### src/rtl/dmem_arb_pkg.sv
// Shared types for the data-memory arbiter.
// State encoding and requester ids.
package dmem_arb_pkg;

   typedef enum logic [1:0] {
      IDLE   = 2'd0,
      ACCESS = 2'd1,
      RESP   = 2'd2
   } state_t;

   localparam logic REQ_M0 = 1'b0;
   localparam logic REQ_M1 = 1'b1;

   function automatic logic misaligned(input logic [1:0] lsb);
      return lsb != 2'b00;
   endfunction

endpackage

### src/rtl/dmem_rr_pick.sv
// Two-way winner selection for the arbiter.
// Round-robin or fixed m0 priority.
module dmem_rr_pick
   import dmem_arb_pkg::*;
#(
   parameter int FIXED_PRIO = 0
) (
   input  logic req0,
   input  logic req1,
   input  logic last_grant,
   output logic winner,
   output logic any
);

   // contention goes to m0 in fixed mode, else to the one not granted last
   always_comb begin
      any    = req0 | req1;
      winner = REQ_M0;
      if (req0 && req1) begin
         winner = (FIXED_PRIO != 0) ? REQ_M0 : ~last_grant;
      end else if (req1) begin
         winner = REQ_M1;
      end
   end

endmodule

### src/rtl/dmem_arbiter.sv
// Two-requester data-memory arbiter.
// One transaction in flight: IDLE -> ACCESS -> RESP.
module dmem_arbiter
   import dmem_arb_pkg::*;
#(
   parameter int ADDR_W     = 32,
   parameter int DATA_W     = 32,
   parameter int FIXED_PRIO = 0
) (
   input  logic              clk,
   input  logic              rst_n,
   input  logic              m0_req,
   input  logic              m0_we,
   input  logic [ADDR_W-1:0] m0_addr,
   input  logic [DATA_W-1:0] m0_wdata,
   output logic              m0_gnt,
   output logic              m0_rvalid,
   output logic [DATA_W-1:0] m0_rdata,
   output logic              m0_err,
   input  logic              m1_req,
   input  logic              m1_we,
   input  logic [ADDR_W-1:0] m1_addr,
   input  logic [DATA_W-1:0] m1_wdata,
   output logic              m1_gnt,
   output logic              m1_rvalid,
   output logic [DATA_W-1:0] m1_rdata,
   output logic              m1_err,
   output logic [ADDR_W-1:0] mem_addr,
   output logic [DATA_W-1:0] mem_wdata,
   output logic              mem_write,
   output logic              mem_read,
   input  logic [DATA_W-1:0] mem_rdata
);

   state_t            state;
   logic              last_grant;
   logic              id_q;
   logic              we_q;
   logic [ADDR_W-1:0] addr_q;
   logic [DATA_W-1:0] wdata_q;
   logic [DATA_W-1:0] rdata_q;
   logic              err_q;

   logic winner;
   logic any;
   logic grant;
   logic mis;
   logic in_access;
   logic in_resp;

   dmem_rr_pick #(
      .FIXED_PRIO(FIXED_PRIO)
   ) u_pick (
      .req0      (m0_req),
      .req1      (m1_req),
      .last_grant(last_grant),
      .winner    (winner),
      .any       (any)
   );

   assign grant     = rst_n & (state == IDLE) & any;
   assign mis       = misaligned(addr_q[1:0]);
   assign in_access = rst_n & (state == ACCESS);
   assign in_resp   = rst_n & (state == RESP);

   // FSM, request capture at the grant edge and response capture
   always_ff @(posedge clk) begin
      if (!rst_n) begin
         state      <= IDLE;
         last_grant <= REQ_M1;
         id_q       <= REQ_M0;
         we_q       <= 1'b0;
         addr_q     <= '0;
         wdata_q    <= '0;
         rdata_q    <= '0;
         err_q      <= 1'b0;
      end else begin
         unique case (state)
            IDLE: begin
               if (grant) begin
                  id_q       <= winner;
                  we_q       <= winner ? m1_we : m0_we;
                  addr_q     <= winner ? m1_addr : m0_addr;
                  wdata_q    <= winner ? m1_wdata : m0_wdata;
                  last_grant <= winner;
                  state      <= ACCESS;
               end
            end
            ACCESS: begin
               rdata_q <= (!we_q && !mis) ? mem_rdata : '0;
               err_q   <= mis;
               state   <= RESP;
            end
            RESP: begin
               state <= IDLE;
            end
            default: begin
               state <= IDLE;
            end
         endcase
      end
   end

   // grant, memory drive and response steering; all forced low in reset
   always_comb begin
      m0_gnt    = grant & (winner == REQ_M0);
      m1_gnt    = grant & (winner == REQ_M1);
      mem_addr  = in_access ? addr_q : '0;
      mem_wdata = in_access ? wdata_q : '0;
      mem_write = in_access & we_q & ~mis;
      mem_read  = in_access & ~we_q & ~mis;
      m0_rvalid = in_resp & (id_q == REQ_M0);
      m1_rvalid = in_resp & (id_q == REQ_M1);
      m0_rdata  = m0_rvalid ? rdata_q : '0;
      m1_rdata  = m1_rvalid ? rdata_q : '0;
      m0_err    = m0_rvalid & err_q;
      m1_err    = m1_rvalid & err_q;
   end

endmodule

### config.mk
export PLATFORM = asap7
export DESIGN_NAME = dmem_arbiter
export DESIGN_NICKNAME = d
export VERILOG_FILES = /design/src/rtl/dmem_arb_pkg.sv /design/src/rtl/dmem_rr_pick.sv /design/src/rtl/dmem_arbiter.sv
export SDC_FILE = /design/constraint.sdc
export NUM_CORES = 1
export LEC_CHECK = 0
export BUFFER_PORTS_ARGS = -buffer_cell BUFx2_ASAP7_75t_R
export CORE_UTILIZATION = 35
export CORNER = WC
export CTS_CLUSTER_DIAMETER = 50
export DETAILED_ROUTE_END_ITERATION = 10
export GPL_TIMING_DRIVEN = 0
export PLACE_DENSITY = 0.69
export SYNTH_ARGS = -nofsm -noshare
export SYNTH_HDL_FRONTEND = slang
export SYNTH_HIERARCHICAL = 1
export SYNTH_MINIMUM_KEEP_SIZE = 0
export SYNTH_SLANG_ARGS = --single-unit
### constraint.sdc
# times in ps, capacitances in fF
create_clock -name clk -period 590 [get_ports clk]
set_input_delay 0 -clock clk [delete_from_list [all_inputs] [get_ports clk]]
set_output_delay 0 -clock clk [all_outputs]
set_load 5 [all_outputs]
# [After elaboration in Yosys (flattened, before gate mapping)]
# Index checks and enable logic that the tools add are counted.
# W data, S select, Z words.
[classes] bitwise=20 shifts=0 n_div=0 n_reduce_logical=7 n_eq_ne=3 n_lt_le_gt_ge=0 addsub=0 muxes=12 mul=0
[ops] op="$mux W32" n=7
[ops] op="$and A1 B1 Y1" n=14
[ops] op="$not A1 Y1" n=5
[ops] op="$pmux W2 S2" n=1
[ops] op="$mux W1" n=3
[ops] op="$eq A2 B1 Y1 const B" n=1
[ops] op="$eq A2 B2 Y1 const B" n=1
[ops] op="$logic_and A1 B1 Y1" n=2
[ops] op="$logic_not A1 Y1" n=2
[ops] op="$logic_not A2 Y1" n=1
[ops] op="$mux W2" n=1
[ops] op="$ne A2 B2 Y1 const B" n=1
[ops] op="$reduce_and A2 Y1" n=1
[ops] op="$reduce_bool A2 Y1" n=1
[ops] op="$or A1 B1 Y1" n=1
[totals] elab_cells=50 regBits=102 input_bits=166 n_memories=0 romBits=0 latch_bits=0 out_inout_bits=136 ramBits=0

# [Longest topological paths before layout]
# Gate-level depths: netlist (run 1).
[logic_depth] ltp_word=5 depth_mapped=8 depth_no_buf=6

# [Hierarchy]
# The synthesis (run 1) kept the hierarchy.
[modules_own_cells] mod="dmem_arbiter" instances=1 seq_area_each_um2=29.743 area_per_inst_um2=87.320 cells_per_inst=692
[modules_own_cells] mod="dmem_rr_pick" instances=1 seq_area_each_um2=0.000 area_per_inst_um2=0.262 cells_per_inst=3

# [Least setup slack after synthesis (run 1)]
# OpenSTA, ideal clock, no wires.
[synth_path] kind="register to register" start="reg last_grant" end="reg addr_q[23]" n_path_buf=3 setup_ps=29.8 path_slack_ps=226.5 synth_period_minus_slack_ps=363.5 arrival_ps=333.7 stages_incl_launch_ff=9 t_required_ps=560.2 path_cell_list="DFFHQNx1 -> INVx1 -> AOI21x1 -> BUFx2 -> BUFx3 -> BUFx2 -> NAND2x1 -> OA211x2 -> AOI211x1"
[synth_via] elab_chain_cells=3
[synth_rtl] item="start, declared" line_no="dmem_arbiter.sv:36" source="logic last_grant;"
[synth_rtl] item="start signal, assigned" line_no="dmem_arbiter.sv:85" source="last_grant <= winner;"
[synth_rtl] item="$not A1 Y1" line_no="dmem_rr_pick.sv:20" source="winner = (FIXED_PRIO != 0) ? REQ_M0 : ~last_grant;"
[synth_rtl] item="$mux W1" line_no="dmem_rr_pick.sv:19" source="if (req0 && req1) begin"
[synth_rtl] item="via winner" line_no="dmem_arbiter.sv:44" source="logic winner;"
[synth_rtl] item="$mux W32" line_no="dmem_arbiter.sv:83" source="addr_q <= winner ? m1_addr : m0_addr;"
[synth_rtl] item="end signal, assigned" line_no="dmem_arbiter.sv:83"
[synth_rtl] item="end, declared" line_no="dmem_arbiter.sv:39" source="logic [ADDR_W-1:0] addr_q;"
# The timed path passes the listed nets, and every way through them passes these cells.
# A chain may end at the register's enable or synchronous reset.

# [Worst setup path after layout (run 1)]
[layout_path] start="reg state[1]" end="out mem_wdata[22]"
[layout_via] elab_chain_cells=3
[layout_rtl] item="start, declared" line_no="dmem_arbiter.sv:35" source="state_t state;"
[layout_rtl] item="start signal, assigned" line_no="dmem_arbiter.sv:69" source="state <= IDLE;"
[layout_rtl] item="start signal, assigned" line_no="dmem_arbiter.sv:86" source="state <= ACCESS;"
[layout_rtl] item="start signal, assigned" line_no="dmem_arbiter.sv:92" source="state <= RESP;"
[layout_rtl] item="$eq A2 B1 Y1" line_no="dmem_arbiter.sv:63" source="assign in_access = rst_n & (state == ACCESS);"
[layout_rtl] item="$and A1 B1 Y1" line_no="dmem_arbiter.sv:63"
[layout_rtl] item="$mux W32" line_no="dmem_arbiter.sv:109" source="mem_wdata = in_access ? wdata_q : '0;"
[layout_rtl] item="end, declared" line_no="dmem_arbiter.sv:29" source="output logic [DATA_W-1:0] mem_wdata,"
# No other way between the ends.

==> results.yml, run 1 <==
finish:
  layout_commonest_cell: "BUFx2"
  nNetsFinal: 1518
  drive_above_1_share_pct: 62.3
  area_growth_pct: 60.2
  antenna_cells: 0
  final_cell_mix: "BUFx2 (716), NOR2x1 (131), DFFHQNx1 (102)"
logic_synthesis:
  syn_area_um2: 87.6
  yosysSeqAreaShare_pct: 34.0
  synth_fp_nets: 861
  synth_cells: 695
  synth_seq_cells: 102
  yosysWarnings: 33
  syn_avg_cell_area_um2: 0.126
  yosys.cell_types.count: 22
global_routing:
  grt_usage_pct: 9.92
  grt_pass1_vias: 8351
  grt_pass1_wl_mm: 4.10
  grt_max_degree: 18
  grt-ovfl-total: 0
sta:
  fin_skew_ps: 6.24
  finalWorstSetupSlack_ps: 90.9
  finalSetupViolations: 0
  final_max_slew_viol_count: 0
  worst_pin_slew_ps: 96.1
  fin_crit_ps: 499
  max_freq_mhz: 2000
  fin_setup_tns_ps: 0
  relSlewSlack_pct: 70.0
  hold_viol_final: 0
  fin_crit_sh_pct: 84.6
  rsz0062_at_grt: "no"
placed_design:
  place_hpwl_mm: 1.93
  portBuffers: 300
  place_ws_ps: 187
  gp_congestion: 0.550
drt:
  via_per_inst: 6.12
  routed-via-count: 9012
  drc: 0
  wl_per_cell_um: 1.89
  m2Wirelength_um: 998
  detail_route.iter0.violations: 121
  antenna_left: 0
  route.m3.wl_mm: 1.28
  wl_m4_um: 370
  drt_wl_total_mm: 2.79
  dr.pass1.iters: 4
die:
  die_area_um2: 317
  std_cell_rows: 58
  die_y_um: 17.8
  start_util_pct: 35.5
  core-area_um2: 247
  ios: 302
  die_w_um: 17.8
clocking:
  path_clk_slew_ps: 46
  cts-root-buf: "BUFx4"
  cts_buffer_depth: 2
  cts_buffers: 9
  clk_latency_ps: 97
  cts_setup_buffers: 0
  clock-sinks: 102
  cts_tree: "built"
  htreeDepth: 3
power_and_ir_drop:
  p_comb_share_pct: 30.4
  total_leakage_power_nw: 1880
  swShare_pct: 30.1
  p_seq_share_pct: 44.1
  p_clk_share_pct: 25.5
  ir_drop_mv: 1.21
  p_sw_mw: 0.131
  p_int_mw: 0.302
  p_per_area_nw_per_um2: 3100
critical_path:
  critPathCaptureType: "output pin"
  crit_fanout: 10
  criticalPathCategory: "reg2out"
  crit_required_ps: 590
  crit_arrival_ps: 499
  critPathLaunchType: "flip-flop"
status:
  status: "finished clean"
flow_run:
  drv_cap: 0
hold_path:
  hold_path_class: "in2reg"
-- cell usage after synthesis, drive strengths merged --
| library cell | n | share of area [%] |
|---|---|---|
| AO21 | 2 | 0.20 |
| INV | 77 | 3.9 |
| OR2 | 2 | 0.20 |
| OA21 | 32 | 3.7 |
| NOR2 | 131 | 13 |
| AND3 | 2 | 0.20 |
| NAND2 | 65 | 6.6 |
| AOI211 | 65 | 13 |
| AND5 | 32 | 4.3 |
| OA211 | 65 | 8.7 |
| OAI21 | 1 | 0.13 |
| DFFHQN | 102 | 34 |
| BUF | 76 | 6.6 |
| AOI21 | 34 | 4.5 |
| OR3 | 5 | 0.52 |
| AND2 | 4 | 0.47 |
-- power by group through the flow --
| stage | registers [mW] | clock network [mW] | logic, mW |
|---|---|---|---|
| 3_5_place_dp | 0.198 | 0 | 0.0948 |
| 5_1_grt | 0.193 | 0.116 | 0.139 |
| 3_3_place_gp | 0.198 | 0 | 0.0946 |
| 6_report | 0.192 | 0.111 | 0.132 |
| 2_1_floorplan | 0.197 | 0 | 0.0675 |
| 4_1_cts | 0.191 | 0.113 | 0.120 |
-- state kept, by name, summed over array words and instances, names as in the netlist --
signal	flops
wdata_q	32
addr_q	32
rdata_q	32
last_grant	1
id_q	1
state	2
err_q	1
we_q	1
-- stage by stage --
stage	cells	power (mW)	area [µm²]	hold WS (ps)	util, %
detailed placement	1111	0.293	113	37.0	45.7
finish	1473	0.435	140	2.72	56.8
floorplan	695	0.264	87.6	32.8	-
CTS	1356	0.424	132	-44.1	53.4
global route	1473	0.447	140	0.0355	56.8
global placement	1111	0.293	113	36.0	45.7
-- cell families after synthesis --
family,count (synthesis),share of synthesized area [%]
buffers and inverters,153,10.5
AO/OA/AOI/OAI,199,30.2
AND/OR/NAND/NOR,241,25.3
flip-flops,102,34.0
-- critical path, stage by stage (launching register included) --
cell,delay [ps]
DFFHQNx1,105
INVx1,34
OR3x1,34
BUFx2,60
BUFx2,80
NOR2x1,34
BUFx2,48
-- metal layers --
| layer | vias up | share of wire, % | track usage (%) |
|---|---|---|---|
| M1 | 3681 | - | - |
| M2 | 4599 | 36 | 20.9 |
| M3 | 587 | 46 | 18.7 |
| M4 | 145 | 13 | 5.90 |
| M5 | 0 | 4.7 | 3.42 |
| M6 | 0 | 0 | 0 |
| M7 | - | 0 | 0 |
-- cell type report --
| cell class | count | area, µm² |
|---|---|---|
| Fill cell | 1268 | 107 |
| Multi-Input combinational cell | 440 | 48.6 |
| Timing Repair Buffer | 646 | 47.1 |
| Sequential cell | 102 | 29.7 |
| Buffer | 76 | 5.82 |
| Inverter | 77 | 3.40 |
| Tap cell | 116 | 3.38 |
| Clock buffer | 12 | 1.87 |
| Clock inverter | 4 | 0.394 |
-- timing repair --
item                      CTS  global route
hold endpoints to repair  101            46
gates resized for setup     0             0
hold buffers              229           117
-- worst paths after layout --
path               from       endpoint  slack [ps]  depth (start not counted)
min               rst_n    rdata_q[12]           3                          4
min reg2reg        id_q           id_q          91                          1
max reg2reg  last_grant     wdata_q[6]         118                         10
max            state[1]  mem_wdata[22]          91                          6
(Power assumes the default switching activity.)
==> run 2: changes to the inputs <==
--- a/config.mk
+++ b/config.mk
@@ -11,7 +11,7 @@
 export CTS_CLUSTER_DIAMETER = 50
 export DETAILED_ROUTE_END_ITERATION = 10
 export GPL_TIMING_DRIVEN = 0
-export PLACE_DENSITY = 0.69
+export PLACE_DENSITY = 0.72
 export SYNTH_ARGS = -nofsm -noshare
 export SYNTH_HDL_FRONTEND = slang
 export SYNTH_HIERARCHICAL = 1
==> constraint.sdc (replaced) <==
# times in ps, capacitances in fF
create_clock -name clk -period 450 [get_ports clk]
set_input_delay 0 -clock clk [delete_from_list [all_inputs] [get_ports clk]]
set_output_delay 0 -clock clk [all_outputs]
set_load 5 [all_outputs]
==> results.yml, run 2 (synthesized netlist as in run 1, its figures left out) <==
finish:
  drive_above_1_share_pct: 62.7
  area_growth_pct: 63.0
  layout_commonest_cell: "BUFx2"
  final_util_pct: 57.8
  final_area_um2: 143
  nFillCells: 1171
  top_regs: "addr_q x32, rdata_q x32, wdata_q x32"
  nNetsFinal: 1535
  layoutNonFillerInstCount: 1490
  final_cell_mix: "BUFx2 (699), NOR2x1 (131), DFFHQNx1 (102)"
  antenna_cells: 0
clocking:
  cts-root-buf: "BUFx4"
  htreeDepth: 3
  clock-sinks: 102
  cts_buffers: 9
  path_clk_slew_ps: 50
  cts_tree: "built"
  clk_latency_ps: 99
  cts_buffer_depth: 2
sta:
  max_freq_mhz: 2320
  finalSetupViolations: 0
  fin_crit_ps: 432
  fin_skew_ps: 7.58
  relSlewSlack_pct: 70.0
  worst_pin_slew_ps: 95.9
  fin_setup_tns_ps: 0
  fin_crit_sh_pct: 95.9
  hold_viol_final: 0
  holdWs_ps: 4.68
  final_max_slew_viol_count: 0
  finalWorstSetupSlack_ps: 18.2
global_routing:
  m4_usage_pct: 5.74
  gr-usage-m2_pct: 21.0
  grt_max_degree: 20
  grt_usage_pct: 10.3
  m3_usage_pct: 20.1
  grt_pass1_wl_mm: 4.27
  grt-ovfl-total: 0
  grt.busiest_layer: "M2"
  grt_pass1_vias: 8630
status:
  status: "finished clean"
hold_path:
  hold_path_class: "in2reg"
  hold_path_startpoint: "m1_addr[19]"
drt:
  drc: 0
  via_per_inst: 6.23
  detail_route.iter0.violations: 129
  routed-via-count: 9289
  wl_per_cell_um: 1.97
  drt_wl_total_mm: 2.94
  dr.pass1.iters: 4
  antenna_left: 0
critical_path:
  critPathLaunchType: "flip-flop"
  crit_required_ps: 523
  cp-startpoint: "last_grant"
  crit_fanout: 10
  critPathCaptureType: "flip-flop"
  crit_arrival_ps: 504
  criticalPathCategory: "reg2reg"
  rr_startpoint: "last_grant"
die:
  die_y_um: 17.8
  die_w_um: 17.8
  ios: 302
  core-area_um2: 247
  start_util_pct: 35.5
  die_area_um2: 317
  std_cell_rows: 58
placed_design:
  place_hpwl_mm: 1.96
  place_ws_ps: 43.5
  gp_congestion: 0.556
  dp_cells: 1111
  portBuffers: 300
  dpl-instance-area_um2: 113
power_and_ir_drop:
  p_int_mw: 0.387
  power_mw: 0.564
  p_per_area_nw_per_um2: 3950
  p_seq_share_pct: 44.5
  p_sw_mw: 0.174
  p_comb_share_pct: 31.5
  total_leakage_power_nw: 1940
  swShare_pct: 31.0
  p_clk_share_pct: 24.0
  ir_drop_mv: 2.00
flow_run:
  drv_cap: 0
## run 2: cell type report
type / instances / area (µm²) / share of cell area (%)
buffer: 75 / 6.95 / 4.87
clock buffer: 11 / 1.56 / 1.09
clock inverter: 5 / 0.452 / 0.317
inverter: 77 / 3.43 / 2.40
multi-input combinational: 440 / 48.6 / 34.1
sequential: 102 / 29.7 / 20.8
tap: 116 / 3.38 / 2.37
timing repair buffer: 664 / 48.6 / 34.1
## run 2: critical path, cell delays in order, from the launching register on
cell	delay, ps
DFFHQNx1	83
INVx1	23
AOI21x1	19
BUFx2	37
BUFx3	48
BUFx3	57
NAND2x1	22
OA211x2	57
BUFx2	33
AOI211x1	23
## run 2: layer usage
layer | wire (µm) | up-vias
M5 | 152 | 0
M2 | 1000 | 4751
M7 | 0 | -
M6 | 0 | 0
M4 | 392 | 167
M3 | 1390 | 656
M1 | - | 3715
## run 2: worst paths after layout
path	to	slack, ps	depth (start not counted)
max	wdata_q[6]	18	9
min	addr_q[19]	5	6
max reg2reg	wdata_q[6]	18	9
min reg2reg	wdata_q[17]	89	1
## run 2: timing repair
item                                    in CTS  in global routing
endpoints found under the hold margin      101                 70
setup buffers                                2                  3
pin swaps                                    0                  1
gates cloned                                 0                  0
gates resized for setup                     34                 28
endpoints found under the setup margin     122                144
hold buffers                               227                132
## run 2: power by group through the flow
stage | clock network [mW] | registers [mW] | logic (mW)
CTS | 0.137 | 0.251 | 0.157
global placement | 0 | 0.260 | 0.124
detailed placement | 0 | 0.260 | 0.124
floorplan | 0 | 0.258 | 0.0883
global route | 0.143 | 0.252 | 0.185
finish | 0.135 | 0.251 | 0.177
==> run 3: changes to the inputs <==
--- a/config.mk
+++ b/config.mk
@@ -6,12 +6,15 @@
 export NUM_CORES = 1
 export LEC_CHECK = 0
 export BUFFER_PORTS_ARGS = -buffer_cell BUFx2_ASAP7_75t_R
-export CORE_UTILIZATION = 35
+export CELL_PAD_IN_SITES_DETAIL_PLACEMENT = 0
+export CELL_PAD_IN_SITES_GLOBAL_PLACEMENT = 1
+export CORE_UTILIZATION = 33
 export CORNER = WC
 export CTS_CLUSTER_DIAMETER = 50
 export DETAILED_ROUTE_END_ITERATION = 10
 export GPL_TIMING_DRIVEN = 0
-export PLACE_DENSITY = 0.72
+export PLACE_DENSITY = 0.85
+export RECOVER_POWER = 50
 export SYNTH_ARGS = -nofsm -noshare
 export SYNTH_HDL_FRONTEND = slang
 export SYNTH_HIERARCHICAL = 1
==> results.yml, run 3 (synthesized netlist as in run 1, its figures left out) <==
global_routing:
  grt_usage_pct: 9.45
  grt_pass1_vias: 8453
  grt-ovfl-total: 0
  grt_max_degree: 20
  grt_pass1_wl_mm: 4.13
drt:
  wl_per_cell_um: 1.91
  drc: 0
  via_per_inst: 6.18
  dr.pass1.iters: 4
  drt_wl_total_mm: 2.86
  antenna_left: 0
  detail_route.iter0.violations: 131
  routed-via-count: 9222
critical_path:
  cp_slowest_cell: "DFFHQNx1"
  path_delay_family: "buffers and inverters"
  critPathLaunchType: "flip-flop"
  critPathCaptureType: "output pin"
  reg2regPathDepth: 9
  crit_arrival_ps: 433
  cpMostUsedCell: "BUFx2"
  crit_chain: "BUFx2 > OR3x1 > BUFx3 > BUFx6f > NOR2x1 > BUFx2"
  r2r_end: "wdata_q[17]"
  rr_startpoint: "last_grant"
  criticalPathCategory: "reg2out"
  crit_fanout: 10
  cp_num_buf_inv: 4
  crit_required_ps: 450
  slowest_delay_ps: 93
  cp-startpoint: "state[1]"
  r2r_setup_slack_ps: 19
status:
  status: "finished clean"
placed_design:
  place_hpwl_mm: 1.95
  portBuffers: 300
  place_ws_ps: 41.5
  gp_congestion: 0.555
clocking:
  path_clk_slew_ps: 52
  cts-root-buf: "BUFx4"
  htreeDepth: 3
  cts_buffer_depth: 2
  clk_latency_ps: 100
  cts_buffers: 9
  clock-sinks: 102
  cts_tree: "built"
die:
  std_cell_rows: 60
  ios: 302
  die_w_um: 18.3
  start_util_pct: 33.3
  die_area_um2: 335
  core-area_um2: 263
  die_y_um: 18.3
sta:
  finalWorstSetupSlack_ps: 17.5
  hold_viol_final: 0
  fin_setup_tns_ps: 0
  worst_pin_slew_ps: 96.2
  fin_crit_sh_pct: 96.1
  finalSetupViolations: 0
  fin_skew_ps: 7.94
  max_freq_mhz: 2310
  fin_crit_ps: 433
  relSlewSlack_pct: 70.0
  final_max_slew_viol_count: 0
finish:
  area_growth_pct: 63.6
  top_regs: "addr_q x32, rdata_q x32, wdata_q x32"
  antenna_cells: 0
  layout_commonest_cell: "BUFx2"
  nNetsFinal: 1533
  drive_above_1_share_pct: 62.7
  final_cell_mix: "BUFx2 (659), NOR2x1 (131), DFFHQNx1 (102)"
flow_run:
  drv_cap: 0
hold_path:
  hold_path_class: "in2reg"
  hold_path_startpoint: "m0_wdata[23]"
  min_to: "wdata_q[23]"
  hold_depth: 6
power_and_ir_drop:
  p_per_area_nw_per_um2: 3830
  power_mw: 0.549
  total_leakage_power_nw: 1950
  ir_drop_mv: 1.47
[run 3: timing repair]
item                                   4_1_cts  5_1_grt
setup endpoints to repair                  122      146
resized for setup                           38       64
endpoints found under the hold margin      101       78
pin swaps                                    0        1
hold buffers                               230      126
setup buffers                                2        4
[run 3: worst max path at each step]
stage | endpoint | slack [ps] | cells past startpoint
after floorplan | addr_q[23] | 87 | 8
after detailed placement | wdata_q[12] | 41 | 8
after CTS | m0_rdata[13] | -6 | 6
after global placement | wdata_q[17] | 42 | 8
after global routing | m0_rdata[26] | -1 | 6
final | m0_rdata[26] | 17 | 6
[run 3: through the flow]
stage	cells	utilization, %	hold slack (ps)	cell area [µm²]
2_1_floorplan	695	-	32.8	87.6
3_3_place_gp	1115	42.9	36.0	113
3_5_place_dp	1115	42.9	36.4	113
4_1_cts	1362	50.4	-45.9	133
5_1_grt	1492	54.4	-0.127	143
6_report	1492	54.4	2.33	143
[run 3: report_power, final]
group,leakage (nW),total [mW],internal (mW),switching [mW]
clock network,29.2,0.122,0.0385,0.0839
registers,276,0.251,0.235,0.0157
logic,1640,0.176,0.0936,0.0807
total,1950,0.549,0.367,0.180
[run 3: worst min-delay path: stages]
cell	delay (ps)
BUFx2	23
INVx1	10
OA211x2	34
BUFx2	25
AOI211x1	12
BUFx2	27
[run 3: per-layer routing]
metal,wire length [µm],track usage [%]
M5,137,3.41
M6,0,0
M4,355,4.82
M3,1340,18.1
M7,0,0
M2,1030,20.1
[run 3: layout make-up]
class                           count  area, µm²
Inverter                           77       3.43
Sequential cell                   102       29.7
Clock buffer                        9      0.919
Timing Repair Buffer              662       49.0
Fill cell                        1306        120
Tap cell                          120       3.50
Buffer                             75       6.84
Clock inverter                      7       1.20
Multi-Input combinational cell    440       48.6
